This design was run with a modified .lib file in place of the original IHP SG13G2 PDK's. Gate delays, capacitances and power were changed (see the excerpt below), so these are not the results of the original IHP SG13G2. The PDK's .lef, .gds and wire RC files are unchanged.

===== config.mk =====
export PLATFORM = ihp-sg13g2
export DESIGN_NAME = register_file_sb
export DESIGN_NICKNAME = d
export VERILOG_FILES = /design/src/rtl/register_file_sb.sv
export SDC_FILE = /design/constraint.sdc
export NUM_CORES = 1
export LEC_CHECK = 0
export ABC_AREA = 1
export BUFFER_PORTS_ARGS = -buffer_cell sg13g2_buf_2
export CAP_MARGIN = 20
export CORE_AREA = 20 20 185 188
export CTS_CLUSTER_SIZE = 8
export DETAILED_ROUTE_END_ITERATION = 10
export DIE_AREA = 0 0 205 208
export LIB_FILES = /design/modified/sg13g2_stdcell_typ_1p20V_25C.lib
export PLACE_DENSITY_LB_ADDON = 0.12
export SLEW_MARGIN = 40
export SYNTH_ARGS = -nofsm -noshare
export SYNTH_HDL_FRONTEND = slang
export SYNTH_SLANG_ARGS = --single-unit

===== constraint.sdc =====
create_clock -name clk -period 1.3 [get_ports clk]
set_input_delay 0.26 -clock clk [delete_from_list [all_inputs] [get_ports clk]]
set_output_delay 0.26 -clock clk [all_outputs]
set_load 0.01 [all_outputs]

===== src/rtl/register_file_sb.sv =====
// Register file with two bypassed combinational read ports and a per-register
// reservation scoreboard (busy bits plus a running count of busy registers).
module register_file_sb #(
  parameter int WIDTH    = 16,
  parameter int ADDR_W   = 3,
  parameter int ZERO_REG = 0
) (
  input  logic                      clk,
  input  logic                      rst,
  input  logic                      wr_en,
  input  logic [ADDR_W-1:0]         wr_addr,
  input  logic [WIDTH-1:0]          wr_data,
  input  logic [ADDR_W-1:0]         rd_addr_a,
  input  logic [ADDR_W-1:0]         rd_addr_b,
  output logic [WIDTH-1:0]          rd_data_a,
  output logic [WIDTH-1:0]          rd_data_b,
  output logic                      rd_busy_a,
  output logic                      rd_busy_b,
  input  logic                      rsv_en,
  input  logic [ADDR_W-1:0]         rsv_addr,
  output logic                      rsv_ack,
  output logic [(2**ADDR_W)-1:0]    busy_vec,
  output logic [ADDR_W:0]           busy_cnt,
  output logic [WIDTH*(2**ADDR_W)-1:0] regs_flat
);

  localparam int DEPTH = 2**ADDR_W;
  localparam logic [ADDR_W:0] CNT_ONE  = (ADDR_W+1)'(1);
  localparam logic [ADDR_W:0] CNT_FULL = (ADDR_W+1)'(DEPTH);

  logic [WIDTH-1:0] regs [DEPTH];
  logic [DEPTH-1:0] busy;
  logic [DEPTH-1:0] busy_next;
  logic [ADDR_W:0]  cnt;

  logic wr_zero, rsv_zero, rd_zero_a, rd_zero_b;
  logic wr_eff, hit_a, hit_b, hit_rsv;
  logic set_eff, cnt_inc, cnt_dec;

  function automatic logic is_zero_reg(input logic [ADDR_W-1:0] addr);
    return (ZERO_REG != 0) && (addr == '0);
  endfunction

  // Counter step that can never wrap in either direction.
  function automatic logic [ADDR_W:0] sat_step(input logic [ADDR_W:0] val,
                                               input logic inc, input logic dec);
    logic [ADDR_W:0] res;
    res = val;
    if (inc && !dec && (val != CNT_FULL))
      res = val + CNT_ONE;
    else if (dec && !inc && (val != '0))
      res = val - CNT_ONE;
    return res;
  endfunction

  always_comb begin
    wr_zero   = is_zero_reg(wr_addr);
    rsv_zero  = is_zero_reg(rsv_addr);
    rd_zero_a = is_zero_reg(rd_addr_a);
    rd_zero_b = is_zero_reg(rd_addr_b);

    wr_eff  = wr_en && !wr_zero;
    hit_a   = wr_en && (wr_addr == rd_addr_a);
    hit_b   = wr_en && (wr_addr == rd_addr_b);
    hit_rsv = wr_en && (wr_addr == rsv_addr);

    // A write landing on a busy register frees it in the same edge, so a
    // reservation racing that write may take it over immediately.
    rsv_ack = !rst && rsv_en && (rsv_zero || !busy[rsv_addr] || hit_rsv);
    set_eff = rsv_ack && !rsv_zero;

    cnt_inc = set_eff && !busy[rsv_addr];
    cnt_dec = wr_eff && busy[wr_addr] && !(set_eff && hit_rsv);

    busy_next = busy;
    if (wr_eff)
      busy_next[wr_addr] = 1'b0;
    if (set_eff)
      busy_next[rsv_addr] = 1'b1;
  end

  always_comb begin
    rd_data_a = '0;
    rd_data_b = '0;
    if (!rd_zero_a)
      rd_data_a = hit_a ? wr_data : regs[rd_addr_a];
    if (!rd_zero_b)
      rd_data_b = hit_b ? wr_data : regs[rd_addr_b];
    rd_busy_a = busy[rd_addr_a] && !hit_a;
    rd_busy_b = busy[rd_addr_b] && !hit_b;
  end

  always_ff @(posedge clk) begin
    if (rst) begin
      for (int i = 0; i < DEPTH; i++)
        regs[i] <= '0;
      busy <= '0;
      cnt  <= '0;
    end else begin
      if (wr_eff)
        regs[wr_addr] <= wr_data;
      busy <= busy_next;
      cnt  <= sat_step(cnt, cnt_inc, cnt_dec);
    end
  end

  assign busy_vec = busy;
  assign busy_cnt = cnt;

  for (genvar i = 0; i < DEPTH; i++) begin : g_flat
    if ((ZERO_REG != 0) && (i == 0)) begin : g_zero
      assign regs_flat[i*WIDTH +: WIDTH] = '0;
    end else begin : g_reg
      assign regs_flat[i*WIDTH +: WIDTH] = regs[i];
    end
  end

endmodule


===== ihp-sg13g2_excerpts/config.mk =====
# Excerpt of ihp-sg13g2/config.mk
# A value set with ?= is a default, which the design's own settings replace.
export DONT_USE_CELLS += \
sg13g2_lgcp_1 \
sg13g2_sighold \
sg13g2_slgcp_1 \
sg13g2_dfrbp_2
export MIN_ROUTING_LAYER    ?= Metal2
export MAX_ROUTING_LAYER    ?= Metal5

===== ihp-sg13g2_excerpts/tech.lef =====
# Excerpt of ihp-sg13g2/lef/sg13g2_tech.lef
LAYER Metal1
  TYPE ROUTING ;
  DIRECTION HORIZONTAL ;
  PITCH 0.42 ;
  WIDTH 0.16 ;
END Metal1
LAYER Metal2
  TYPE ROUTING ;
  DIRECTION VERTICAL ;
  PITCH 0.48 ;
  WIDTH 0.20 ;
END Metal2
LAYER Metal3
  TYPE ROUTING ;
  DIRECTION HORIZONTAL ;
  PITCH 0.42 ;
  WIDTH 0.20 ;
END Metal3
LAYER Metal4
  TYPE ROUTING ;
  DIRECTION VERTICAL ;
  PITCH 0.48 ;
  WIDTH 0.20 ;
END Metal4
LAYER Metal5
  TYPE ROUTING ;
  DIRECTION HORIZONTAL ;
  PITCH 0.42 ;
  WIDTH 0.20 ;
END Metal5
# Excerpt of ihp-sg13g2/lef/sg13g2_stdcell.lef
SITE CoreSite
  CLASS CORE ;
  SIZE 0.48 BY 3.78 ;
END CoreSite

===== ihp-sg13g2_excerpts/setRC.tcl =====
# Excerpt of ihp-sg13g2/setRC.tcl
# Resistance in kohm and capacitance in pF, per um of wire. Final timing uses extracted values instead.
set_layer_rc -layer Metal2 -resistance 2.53519E-03 -capacitance 1.69121E-04
set_layer_rc -layer Metal3 -resistance 1.54329E-03 -capacitance 1.82832E-04
set_layer_rc -layer Metal4 -resistance 6.31424E-04 -capacitance 1.66454E-04
set_layer_rc -layer Metal5 -resistance 6.84051E-04 -capacitance 8.57431E-05
set_wire_rc -signal -resistance 2.07259E-03 -capacitance 1.73072E-04
set_wire_rc -clock -resistance 2.48603E-03 -capacitance 1.44812E-04

===== ihp-sg13g2_excerpts/modified/cells.lib =====
/* modified .lib: these are not the original PDK's values */
/* An excerpt, not the whole library; the values are the modified ones that the flow read. It holds,
   for a selection of cell families, the type with the most instances after synthesis of run 1. It
   also covers part of the worst setup path after synthesis of run 1. Delay tables are given for
   some arcs of that path, cut to the rows and columns near its slews and loads. Of an arc's
   conditions, only those that set its delay on the path are kept. The other tables are samples, cut
   to their first index points. Other cells, attributes and tables are omitted. */
/* /design/modified/sg13g2_stdcell_typ_1p20V_25C.lib (modified) */
library (sg13g2_stdcell_typ_1p20V_25C) {
  delay_model : table_lookup;
  capacitive_load_unit (1,pf);
  leakage_power_unit : "1pW";
  time_unit : "1ns";
  voltage_unit : "1V";
  nom_voltage : 1.2;
  power_lut_template (POWER_7x7ds1) {
    variable_1 : input_transition_time;
    variable_2 : total_output_net_capacitance;
  }
  lu_table_template (TIMING_DELAY_7x7ds1) {
    variable_1 : input_net_transition;
    variable_2 : total_output_net_capacitance;
  }
  power_lut_template (passive_POWER_7x1ds1) {
    variable_1 : input_transition_time;
  }
  cell (sg13g2_a21o_1) {
    area : 12.7008;
    cell_leakage_power : 341.919;
    pin (X) {
      direction : "output";
      function : "((A1*A2)+B1)";
      max_capacitance : 0.3;
      timing () {
        related_pin : "A1";
        timing_sense : positive_unate;
        timing_type : combinational;
        cell_rise (TIMING_DELAY_7x7ds1) {
          index_1 ("0.0186, 0.0966, 0.174");
          index_2 ("0.001, 0.0234");
          values ( \
            "0.0621919, 0.116624", \
            "0.0898151, 0.144343", \
            "0.109392, 0.164785" \
          );
        }
      }
    }
    pin (A1) {
      direction : "input";
      capacitance : 0.00222842;
    }
    pin (A2) {
      direction : "input";
      capacitance : 0.00230202;
    }
    pin (B1) {
      direction : "input";
      capacitance : 0.00215794;
    }
  }
  cell (sg13g2_buf_1) {
    area : 7.2576;
    cell_leakage_power : 296.753;
    pin (X) {
      direction : "output";
      function : "A";
      max_capacitance : 0.3;
      timing () {
        related_pin : "A";
        timing_sense : positive_unate;
        timing_type : combinational;
        cell_rise (TIMING_DELAY_7x7ds1) {
          index_1 ("0.0186, 0.0966, 0.174");
          index_2 ("0.0234, 0.039");
          values ( \
            "0.0726485, 0.100101", \
            "0.0940136, 0.121511", \
            "0.107591, 0.135036" \
          );
        }
      }
    }
    pin (A) {
      direction : "input";
      capacitance : 0.0027387;
    }
  }
  cell (sg13g2_dfrbpq_1) {
    area : 48.9888;
    cell_leakage_power : 872.982;
    pin (Q) {
      direction : "output";
      function : "IQ";
      max_capacitance : 0.3;
      timing () {
        related_pin : "CLK";
        timing_sense : non_unate;
        timing_type : rising_edge;
        cell_rise (TIMING_DELAY_7x7ds1) {
          index_1 ("0.0186, 0.0966");
          index_2 ("0.001, 0.0234");
          values ( \
            "0.126613, 0.17946", \
            "0.157045, 0.210359" \
          );
        }
      }
    }
    pin (CLK) {
      direction : "input";
      capacitance : 0.0025758;
      internal_power () {
        rise_power (passive_POWER_7x1ds1) {
          index_1 ("0.0186, 0.0966");
          values ( \
            "0.00916884, 0.00884821" \
          );
        }
      }
    }
    pin (D) {
      direction : "input";
      capacitance : 0.00132025;
    }
    pin (RESET_B) {
      direction : "input";
      capacitance : 0.00473059;
    }
    ff (IQ,IQN) {
      clear : "RESET_B'";
      clocked_on : "CLK";
      next_state : "D";
    }
  }
  cell (sg13g2_inv_1) {
    area : 5.4432;
    cell_leakage_power : 83.7943;
    pin (Y) {
      direction : "output";
      function : "!(A)";
      max_capacitance : 0.3;
      timing () {
        related_pin : "A";
        timing_sense : negative_unate;
        timing_type : combinational;
        cell_rise (TIMING_DELAY_7x7ds1) {
          index_1 ("0.0186, 0.0966, 0.174");
          index_2 ("0.001, 0.0234, 0.039");
          values ( \
            "0.0164518, 0.0679175, 0.10251", \
            "0.0318667, 0.101903, 0.137874", \
            "0.0395674, 0.128824, 0.16899" \
          );
        }
      }
    }
    pin (A) {
      direction : "input";
      capacitance : 0.00263805;
    }
  }
  cell (sg13g2_nand2_1) {
    area : 7.2576;
    cell_leakage_power : 209.614;
    pin (Y) {
      direction : "output";
      function : "!(A*B)";
      max_capacitance : 0.3;
      internal_power () {
        related_pin : "B";
        rise_power (POWER_7x7ds1) {
          index_1 ("0.0186, 0.0966, 0.174");
          index_2 ("0.001, 0.0234, 0.039");
          values ( \
            "0.00180306, 0.00193944, 0.00191662", \
            "0.00166205, 0.00181361, 0.00181841", \
            "0.00176959, 0.00175661, 0.00179091" \
          );
        }
      }
    }
    pin (A) {
      direction : "input";
      capacitance : 0.0032611;
    }
    pin (B) {
      direction : "input";
      capacitance : 0.00336528;
    }
  }
  cell (sg13g2_nand3_1) {
    area : 9.072;
    pin (Y) {
      direction : "output";
      function : "!(A*B*C)";
      max_capacitance : 0.3;
      timing () {
        related_pin : "C";
        timing_sense : negative_unate;
        timing_type : combinational;
        cell_fall (TIMING_DELAY_7x7ds1) {
          index_1 ("0.0186, 0.0966, 0.174");
          index_2 ("0.001, 0.0234");
          values ( \
            "0.0320046, 0.107807", \
            "0.04642, 0.125307", \
            "0.0559378, 0.140102" \
          );
        }
      }
    }
    pin (A) {
      direction : "input";
      capacitance : 0.00325414;
    }
    pin (B) {
      direction : "input";
      capacitance : 0.00340072;
    }
    pin (C) {
      direction : "input";
      capacitance : 0.00336646;
    }
  }
  cell (sg13g2_nor2_1) {
    area : 7.2576;
    cell_leakage_power : 225.552;
    pin (Y) {
      direction : "output";
      function : "!(A+B)";
      max_capacitance : 0.3;
      timing () {
        related_pin : "A";
        timing_sense : negative_unate;
        timing_type : combinational;
        cell_rise (TIMING_DELAY_7x7ds1) {
          index_1 ("0.0186, 0.0966");
          index_2 ("0.001, 0.0234, 0.039");
          values ( \
            "0.0360752, 0.148709, 0.225919", \
            "0.0564251, 0.175474, 0.252944" \
          );
        }
      }
    }
    pin (A) {
      direction : "input";
      capacitance : 0.00319271;
    }
    pin (B) {
      direction : "input";
      capacitance : 0.00306501;
    }
  }
  cell (sg13g2_o21ai_1) {
    area : 9.072;
    cell_leakage_power : 240.616;
    pin (Y) {
      direction : "output";
      function : "!((A1+A2)*B1)";
      max_capacitance : 0.3;
      timing () {
        related_pin : "B1";
        timing_sense : negative_unate;
        timing_type : combinational;
        when : "(!A1 * A2)";
        cell_rise (TIMING_DELAY_7x7ds1) {
          index_1 ("0.0186, 0.0966");
          index_2 ("0.001, 0.0234");
          values ( \
            "0.0191342, 0.07582", \
            "0.0364942, 0.107497" \
          );
        }
      }
      internal_power () {
        related_pin : "B1";
        rise_power (POWER_7x7ds1) {
          index_1 ("0.0186, 0.0966, 0.174");
          index_2 ("0.001, 0.0234, 0.039");
          values ( \
            "0.00208863, 0.002722, 0.0027126", \
            "0.00189948, 0.00243091, 0.00247898", \
            "0.00208235, 0.00225251, 0.00242068" \
          );
        }
      }
    }
    pin (A1) {
      direction : "input";
      capacitance : 0.00293325;
    }
    pin (A2) {
      direction : "input";
      capacitance : 0.00290632;
    }
    pin (B1) {
      direction : "input";
      capacitance : 0.00279238;
    }
  }
  cell (sg13g2_tiehi) {
    area : 7.2576;
    cell_leakage_power : 73.7439;
    pin (L_HI) {
      direction : "output";
      function : "1";
    }
  }
  cell (sg13g2_xnor2_1) {
    area : 14.5152;
    cell_leakage_power : 336.947;
    pin (Y) {
      direction : "output";
      function : "!(A^B)";
      max_capacitance : 0.3;
      timing () {
        related_pin : "A";
        timing_sense : non_unate;
        timing_type : combinational;
        cell_rise (TIMING_DELAY_7x7ds1) {
          index_1 ("0.0186, 0.0966, 0.174");
          index_2 ("0.001, 0.0234");
          values ( \
            "0.0402531, 0.137947", \
            "0.060634, 0.161751", \
            "0.0732949, 0.182312" \
          );
        }
      }
    }
    pin (A) {
      direction : "input";
      capacitance : 0.00511583;
    }
    pin (B) {
      direction : "input";
      capacitance : 0.00463036;
    }
  }
}

# results with the modified .lib
## Yosys cells after proc, flatten, opt, wreduce, memory -nomap -nowiden

Memories as Yosys holds them, arrays and structs flattened.
Cells that the tools add are included.

- Register bits after elaboration: 12
- Memory bits (writable): 128
- Input port bits: 32
- Output and inout bits: 175
- Word-level logic and storage cells: 72
- Memories: 1

Memories:

| memory | words | bits a word | rd ports | clocked after memory_dff | write ports | line | RTL |
|---|---|---|---|---|---|---|---|
| regs | 8 | 16 | 10 | 0 | 8 | 31 | `logic [WIDTH-1:0] regs [DEPTH];` |

- Add/subtract/negate cells: 2
- $lt $le $gt $ge: 6
- Equality and inequality tests: 4
- Muxes and demuxes: 26
- Bitwise logic cells: 3
- Reduce and logical (&&, ||, !) cells: 28

Operator list:

| operator | count |
|---|---|
| 2-to-1 mux 16 bit | 3 |
| logical AND 1 bit | 17 |
| < comparator 3 x 4 -> 1 bit (second input constant) | 4 |
| 2-to-1 mux 8 bit | 2 |
| OR reduction 16 bit | 1 |
| binary-select mux 1 bit (select 3 bit) | 4 |
| 2-to-1 mux 1 bit | 12 |
| == test 3 bit | 3 |
| bitwise AND 8 bit | 1 |
| 2-to-1 mux 4 bit | 2 |
| inverter 8 bit | 1 |
| bitwise OR 8 bit | 1 |
| zero test 1 bit | 7 |
| demux 1 bit (select 3 bit) | 2 |
| >= comparator 3 x 1 -> 1 bit (second input constant) | 2 |
| adder 4 x 1 -> 4 bit (second input constant) | 1 |
| inequality test 4 bit (second input constant) | 1 |
| nonzero test 4 bit | 1 |
| subtractor 4 x 1 -> 4 bit (second input constant) | 1 |
| 2-to-1 mux 3 bit | 1 |
| nonzero test 2 bit | 1 |
| logical OR 1 bit | 1 |

## Longest topological paths before layout

Gate-level depths: netlist of run 1.

- Depth in word-level cells: 12
- Mapped depth: 21
- Gate-level depth less buffers: 20

## Least setup slack after synthesis of run 1

Ideal clock, no wire load.

- Path type: input port to output port
- Start point: input port rd_addr_b[0]
- End point: output port rd_data_b[0]
- Data arrival time: 0.776 ns
- Data required time: 1.040 ns
- Slack: 0.264 ns
- Stages: 8
- Buffers on the path: 3
- Cells stage by stage: buf_2 > inv_1 > buf_1 > buf_1 > nand3_1 > nand3_1 > nand3_1 > o21ai_1

- Word-level cells in the longest chain between the ends: 3
- Elaborated cells on any way between the ends: 4
- Those cells by class: eq/ne: 1; mux: 1; reduce/logical: 1; memory: 1

RTL lines:

| element | line | RTL |
|---|---|---|
| from (decl) | 14 | `input logic [ADDR_W-1:0] rd_addr_b,` |
| parallel branches: the longest is 2 deep, another holds memory (8 x 16 bit) | n/a |  |
| 2-to-1 mux 16 bit * | 88 | `rd_data_b = hit_b ? wr_data : regs[rd_addr_b];` |
| to (decl) | 16 | `output logic [WIDTH-1:0] rd_data_b,` |

Every way passes the cells marked *.

## Worst setup path after layout of run 1

- Start point: input port rd_addr_a[2]
- End point: output port rd_data_a[9]

- Word-level cells in the longest chain between the ends: 3
- Elaborated cells on any way between the ends: 4
- Those cells by class: eq/ne: 1; mux: 1; reduce/logical: 1; memory: 1

RTL lines:

| element | line | RTL |
|---|---|---|
| from (decl) | 13 | `input logic [ADDR_W-1:0] rd_addr_a,` |
| parallel branches: the longest is 2 deep, another holds memory (8 x 16 bit) | n/a |  |
| 2-to-1 mux 16 bit * | 86 | `rd_data_a = hit_a ? wr_data : regs[rd_addr_a];` |
| to (decl) | 15 | `output logic [WIDTH-1:0] rd_data_a,` |

Marked as above.

## The excerpt's cells in the synthesized netlist of run 1

Instances and area:

| cell type | count | area (um^2) |
|---|---|---|
| o21ai_1 | 301 | 2,730.7 |
| nand2_1 | 258 | 1,872.5 |
| nand3_1 | 165 | 1,496.9 |
| inv_1 | 156 | 849.1 |
| dfrbpq_1 | 140 | 6,858.4 |
| buf_1 | 81 | 587.9 |
| a21o_1 | 65 | 825.6 |
| xnor2_1 | 6 | 87.1 |
| nor2_1 | 3 | 21.8 |
| tiehi | 1 | 7.3 |
| types not in the excerpt (15) | 70 | 921.7 |
| all cells | 1,246 | 16,258.8 |

## Cell delays on the worst setup path before layout of run 1

Ideal clock, no wire load.

- Path type: input port to output port
- Arrival at the input port: 0.2600 ns

Arcs:

| cell type | arc | edges | input slew (ns) | fanout | output load (pF) | cell delay (ns) |
|---|---|---|---|---|---|---|
| buf_2 | A -> X | fall -> fall | 0.0000 | 8 | 0.0223 | 0.0510 |
| inv_1 | A -> Y | fall -> rise | 0.0291 | 10 | 0.0298 | 0.0868 |
| buf_1 | A -> X | rise -> rise | 0.1020 | 10 | 0.0292 | 0.1053 |
| buf_1 | A -> X | rise -> rise | 0.0804 | 10 | 0.0350 | 0.1101 |
| nand3_1 | C -> Y | rise -> fall | 0.0950 | 1 | 0.0032 | 0.0540 |
| nand3_1 | C -> Y | fall -> rise | 0.0316 | 1 | 0.0035 | 0.0246 |
| nand3_1 | C -> Y | rise -> fall | 0.0238 | 1 | 0.0027 | 0.0388 |
| o21ai_1 | B1 -> Y | fall -> rise | 0.0313 | 1 | 0.0100 | 0.0457 |

- Data arrival time: 0.7761 ns
- Data required time: 1.0400 ns
- Slack: 0.2639 ns

# results with the modified .lib
==> summary.txt, run 1 <==
Run status
  – Outcome: finished with violations
  – Failing checks: fanout limit

Synthesis
  – Syn Area/Cell: around 13 um^2
  – Synth area leaders: dfrbpq_1 (42%), o21ai_1 (17%), nand2_1 (12%)
  – Main combinational cell family by area after synthesis: simple AND/OR/NAND/NOR gates
  – Synthesis warning total: 1
  – Simple-Gate Fraction of Synth Area: 23.9%
  – Mux contribution to synthesized area: 0%
  – Top cells by count, synth: o21ai_1 (301), nand2_1 (258), nand3_1 (165)
  – Seq/Total Area, Yosys: around 42%
  – Yosys cell types: 25
  – Synth area leader: dfrbpq_1
  – Mapped Cells: 1,246
  – Post-synthesis compound-gate area fraction: 21.9%
  – Area share of the leading cell type in the synthesized netlist: 42.2%
  – Register bit total from synthesis: 140
  – Post-synthesis xor/xnor area fraction: 0.625%
  – Top_reg_cell synth: dfrbpq_1
  – Count leader, synth: o21ai_1
  – Mapped Area: 16,300 um^2

GRT
  – Metal4 Usage GRT: 0.338%
  – GR Layer Usage Metal3: 23.8%
  – Metal2 usage: 34.1%
  – Initial antenna violation count: 0
  – Number of global-route vias before repair: between 9k and 10k
  – Total gr overflow: 0
  – Total Routing Usage GR: 14.2%
  – Gr busiest metal: Metal2
  – Pin count of the biggest net entering global routing: 17
  – First-pass GRT wire length: 69,300 um

Pwr
  – PwrDens: 543 nW/um^2
  – Clk pwr share: 44.8%
  – Total Power: 11.4 mW
  – Sequential cell fraction of total power: 44.2%
  – Leakage power: 889 nW
  – Combinational power share: 11.1%
  – NetSw: approximately 2.7 mW
  – Peak supply drop: 18.4 mV
  – Net Sw Frac: 23.3%
  – Internal power: 8.77 mW

Cells and area
  – Share of cells above drive strength 1: roughly 18%
  – # diodes: 0
  – Finished Cell Area: 21,100 um^2
  – Area grow syn2layout: 29.6%
  – Total Nets Final: 1,735
  – Util after Layout: a little under 80%

CTS
  – CTS tree: done
  – Clock Sinks: between 100 and 150
  – Clk root buf: buf_8
  – CTS buffer count: between 40 and 50
  – Clock latency on the worst-skew pair: 0.24 ns
  – Clock slew seen by the registers of the worst setup and hold paths: roughly 0.01 ns
  – Post-CTS Setup Inserts: 0
  – H-tree levels: 5
  – CTS resizes: 0
  – Post-CTS Hold Fix Bufs: 0
  – Deepest clock path buffer count: 3

Route
  – WL Metal4: 2640 um
  – DRC viols: 0
  – WL Metal2: 21,900 um
  – Vias per cell: 5.88
  – Drt total wl: 46,500 um
  – Vias: 10.1k
  – First-pass DRT Iterations: 4
  – Initial DRC count: 677
  – Metal3 wire len: 22,000 um
  – Detail Route Antenna Nets: 0
  – WL per Instance: roughly 27 um

Worst setup path
  – Crit path required time: between 1 and 1.5 ns
  – Cells along the critical path: buf_2, buf_1, buf_1, buf_1, o21ai_1, a21o_1, nand3_1, nand3_1, o21ai_1, buf_2
  – Cell repeated most along the worst path: buf_1
  – CP Buf/Inv Count: 5
  – CP arrival: 0.96 ns
  – Slowest stage delay, CP: 0.12 ns
  – Worst setup EP type: primary output
  – Setup CP Type: input pin to primary output
  – Reg2reg start: busy_vec[3]
  – Slowest CP cell: buf_1
  – Startpoint Class: input pin
  – Critical path peak fanout: 8
  – Delay-heaviest family, CP: buffers and inverters
  – CP startpoint: rd_addr_a[2]

Hold path
  – HP Class: input pin to flop
  – Hold path start: wr_data[2]

Timing
  – Slew headroom: 90.4%
  – Skew final: 0.00212 ns
  – Minimum clock period: 1.22 ns
  – Final Hold Viols: 0
  – Fmax: about 800 MHz
  – Final setup margin: 0.0806 ns
  – RSZ-0062 raised after global routing: false
  – Period utilisation layout: 93.8%
  – Final slew viol count: 0
  – Max-fanout violation count: 1
  – Fin Setup TNS: 0 ns
  – Slew @ Worst Pin: between 0.2 and 0.25 ns
  – Final setup vio count: 0

Floorplanning
  – I/O pin count: 207
  – Die H: 208 um
  – Tap cells: 0
  – Die width: 205 um
  – Starting Density: around three fifths
  – Area of the die: between 40,000 and 50,000 um^2
  – Total core area: 26,800 um^2
  – Std cell rows: 43

Place
  – Port buffer count: between 200 and 250
  – Setup WS pre-CTS: around 0.094 ns
  – Global placement routability congestion: ~0.57
  – Hpwl dp: 36,400 um
  – Dpl cell area: a little under 20,000 um^2

Flow run
  – Max_cap viols: 0
-- cell families (layout without fill, tap and decap cells) --
kind of cell / after synthesis / count (layout)
and+or+nand+nor: 471 / 471
AOI/OAI and AO/OA: 366 / 366
xor gates and xnor gates: 7 / 7
other: 1 / 140
DFF: 140 / 140
buffers and inverters: 261 / 589
-- power groups by stage --
stage | Combinational (mW) | Sequential [mW] | Clock, mW
2_1_floorplan | 0.753 | 5.06 | 0
6_report | 1.27 | 5.05 | 5.12
3_3_place_gp | 1.20 | 5.07 | 0
4_1_cts | 1.24 | 5.05 | 5.11
3_5_place_dp | 1.22 | 5.07 | 0
5_1_grt | 1.39 | 5.06 | 5.32
-- path summary, 6_finish.rpt --
check,to,slack [ns],cells after the start
max reg2reg,busy_cnt[3],0.38,12
min reg2reg,regs[2][12],0.22,2
min,regs[7][2],0.13,3
max,rd_data_a[9],0.08,10
-- stage by stage --
stage | instances | hold slack [ns]
after floorplan | 1385 | 0.223
after global placement | 1652 | 0.217
after detailed placement | 1652 | 0.220
after CTS | 1713 | 0.115
after global routing | 1713 | 0.109
final | 1713 | 0.134
-- tightest hold or removal path: cells and delay by family --
kind	cells	cell delay, ns
AO/OA/AOI/OAI	1	0.02
buffers and inverters	1	0.04
AND/OR/NAND/NOR	1	0.02
-- cells in the final DEF, fill, tap and decap left out, types with 16 or more instances in the layout --
master / n
buf_2: 227
buf_16: 16
tiehi: 140
a21o_1: 65
nand4_1: 24
dfrbpq_1: 140
buf_1: 138
nand3_1: 165
inv_1: 156
nand2_1: 258
o21ai_1: 301
buf_8: 35
-- registers in the layout, indices dropped and copies added (netlist names) --
signal and count:
busy_cnt 4, regs 128, busy_vec 8
-- layout make-up --
class	count	area (um^2)
sequential	140	6860
tie	140	1020
clock buffer	61	1590
timing repair buffer	357	3050
inverter	171	1010
multi-input combinational	844	7540
fill	1246	5690
-- layer usage --
metal   vias up  part of all wire (%)
Metal2     4594                    47
Metal4        0                   5.7
Metal3      471                    47
Metal5        -                     0
Metal1     5015                     -
Note: power is estimated with default switching activity, not from simulation.
==> inputs of run 2 (changes only) <==
--- a/config.mk
+++ b/config.mk
@@ -12,9 +12,11 @@
 export CTS_CLUSTER_SIZE = 8
 export DETAILED_ROUTE_END_ITERATION = 10
 export DIE_AREA = 0 0 205 208
+export GPL_TIMING_DRIVEN = 0
 export LIB_FILES = /design/modified/sg13g2_stdcell_typ_1p20V_25C.lib
 export PLACE_DENSITY_LB_ADDON = 0.12
-export SLEW_MARGIN = 40
+export RECOVER_POWER = 25
+export SLEW_MARGIN = 20
 export SYNTH_ARGS = -nofsm -noshare
 export SYNTH_HDL_FRONTEND = slang
 export SYNTH_SLANG_ARGS = --single-unit
# results with the modified .lib
==> run 2 against run 1 <==
Compared with the run above: the flow finishes with violations (fanout limit, setup timing); largest cell class unchanged; cell area increased by 1.7%; combinational power increased by 10%; die area unchanged; sequential share of layout area decreased by 0.55 points; cell count increased by 1.7%.
==> summary.txt, run 2 (synthesized netlist as in run 1, its figures left out) <==
Pwr
  – PwrDens: 542 nW/um^2
  – Peak supply drop: just over 30 mV
  – Leakage power: approximately 890 nW

CTS
  – H-tree levels: 5
  – Clock latency on the worst-skew pair: 0.24 ns
  – CTS tree: done
  – Post-CTS Setup Inserts: 0
  – Clock slew seen by the registers of the worst setup and hold paths: 0.02 ns
  – Post-CTS Hold Fix Bufs: 0
  – Clock Sinks: 140
  – Clk root buf: buf_8
  – CTS buffer count: 49
  – Deepest clock path buffer count: 3

Floorplanning
  – Die H: 208 um
  – Area of the die: 42,600 um^2
  – Tap cells: 0
  – Total core area: ~27,000 um^2
  – Die width: approximately 210 um
  – Std cell rows: 43
  – Starting Density: 60.8%
  – I/O pin count: 207

Timing
  – Fmax: 761 MHz
  – Max-fanout violation count: 1
  – Final setup margin: -0.0136 ns
  – Final Hold Viols: 0
  – Skew final: 0.00477 ns
  – Final setup vio count: 1
  – Smallest hold slack: 0.127 ns
  – Slew headroom: 84.5%
  – Final slew viol count: 0
  – Period utilisation layout: 101%
  – Slew @ Worst Pin: ~0.39 ns
  – Minimum clock period: about 1.3 ns

Worst setup path
  – Setup CP Type: input pin to primary output
  – R2r endpoint: busy_cnt[2]
  – Cells along the critical path: buf_1, buf_2, xnor2_1, nand4_1, buf_2, buf_1, buf_2, o21ai_1, buf_2
  – CP startpoint: wr_addr[1]
  – Worst setup EP type: primary output
  – Startpoint Class: input pin
  – Setup crit end: rd_data_b[2]
  – R2r worst-path depth: 12
  – Reg2reg start: busy_vec[3]
  – CP arrival: 1.05 ns
  – Slowest stage delay, CP: 0.14 ns
  – Delay-heaviest family, CP: buffers and inverters
  – Reg-to-reg slack, setup: 0.36 ns
  – Critical path peak fanout: 8
  – Slowest CP cell: o21ai_1
  – Crit path required time: 1.04 ns
  – Cell repeated most along the worst path: buf_2
  – CP Buf/Inv Count: 6
  – WP depth: 9

Route
  – Vias: 11.0k
  – Metal3 wire len: 23,900 um
  – WL Metal2: 23,000 um
  – Vias per cell: 6.29
  – WL Metal4: around 6200 um
  – Detail Route Antenna Nets: 0
  – Initial DRC count: approximately 1.3k
  – DRC viols: 0
  – Drt total wl: 53,500 um
  – First-pass DRT Iterations: 5
  – WL per Instance: 30.7 um

Place
  – Global placement routability congestion: 0.554
  – Port buffer count: just under 200
  – Placed cells: approximately 1.7k
  – Dpl cell area: 19,800 um^2
  – Hpwl dp: roughly 42,000 um

Cells and area
  – # diodes: 0
  – Largest register FFs: 128
  – Total Nets Final: 1,764
  – Area grow syn2layout: 31.8%
  – Fill count: 1,211
  – Share of cells above drive strength 1: 15.5%
  – Finished Cell Area: approximately 21,000 um^2
  – Non-filler cells, final: 1,742
  – Biggest register: regs
  – Commonest non-fill, non-tap cells in the layout: o21ai_1 (301), nand2_1 (258), buf_1 (211), nand3_1 (165), buf_2 (160)
  – Commonest non-fill, non-tap cell in the layout: o21ai_1

Hold path
  – Hold path cells: 3
  – HP Class: input pin to flop

Run status
  – Failing checks: fanout limit, setup timing
  – Outcome: finished with violations

Flow run
  – Max_cap viols: 0

GRT
  – Pin count of the biggest net entering global routing: 17
  – Initial antenna violation count: 0
  – First-pass GRT wire length: 77,800 um
  – Number of global-route vias before repair: between 10k and 15k
  – Total gr overflow: 0
  – Total Routing Usage GR: about 16%
==> run 2: per-stage QoR <==
step | worst slack [ns] | TNS (ns) | power (mW) | utilization [%]
after floorplan | 0.264 | 0 | 5.82 | -
after global placement | -0.0826 | -0.992 | 6.28 | 71.1
after detailed placement | -0.244 | -4.42 | 6.39 | 73.9
after CTS | 0.00256 | 0 | 11.5 | 80.2
after global routing | -0.0294 | -0.114 | 11.9 | 80.1
final | -0.0136 | -0.0136 | 11.6 | 80.1
==> run 2: what timing repair did <==
item                       CTS  global route
pin swaps                    2             2
gates resized for setup     39            35
setup endpoints to repair   34            29
==> run 2: where the power goes <==
| part | switching [mW] | internal, mW |
|---|---|---|
| registers | 0.0771 | 4.97 |
| logic | 0.929 | 0.470 |
| clock network | 1.80 | 3.37 |
| total | 2.80 | 8.81 |
==> run 2: layout make-up <==
cell class,instances,area [um^2],area share (%)
sequential,140,6860,32.0
inverter,171,1000,4.67
clock buffer,61,1590,7.43
buffer,90,849,3.96
tie,140,1020,4.74
timing repair buffer,296,2570,12.0
multi-input combinational,844,7540,35.2
==> run 2: worst min-delay path by stage <==
| stage | startpoint | end |
|---|---|---|
| 6_report | wr_data[3] | regs[7][3] |
| 5_1_grt | wr_data[3] | regs[7][3] |
| 4_1_cts | wr_data[7] | regs[7][7] |
| 3_3_place_gp | regs[2][1] | regs[2][1] |
| 3_5_place_dp | regs[4][12] | regs[4][12] |
| 2_1_floorplan | regs[0][0] | regs[0][0] |
==> run 2: worst min-delay path, stage by stage <==
cell and delay [ns]:
buf_2 0.04, nand2_1 0.02, o21ai_1 0.02
==> run 2: metal layers <==
layer	up-vias	part of all wire, %	GRT usage, %
Metal1	5086	-	-
Metal2	4915	43	39.3
Metal3	911	45	25.8
Metal4	48	12	1.87
Metal5	-	0.73	0.0896
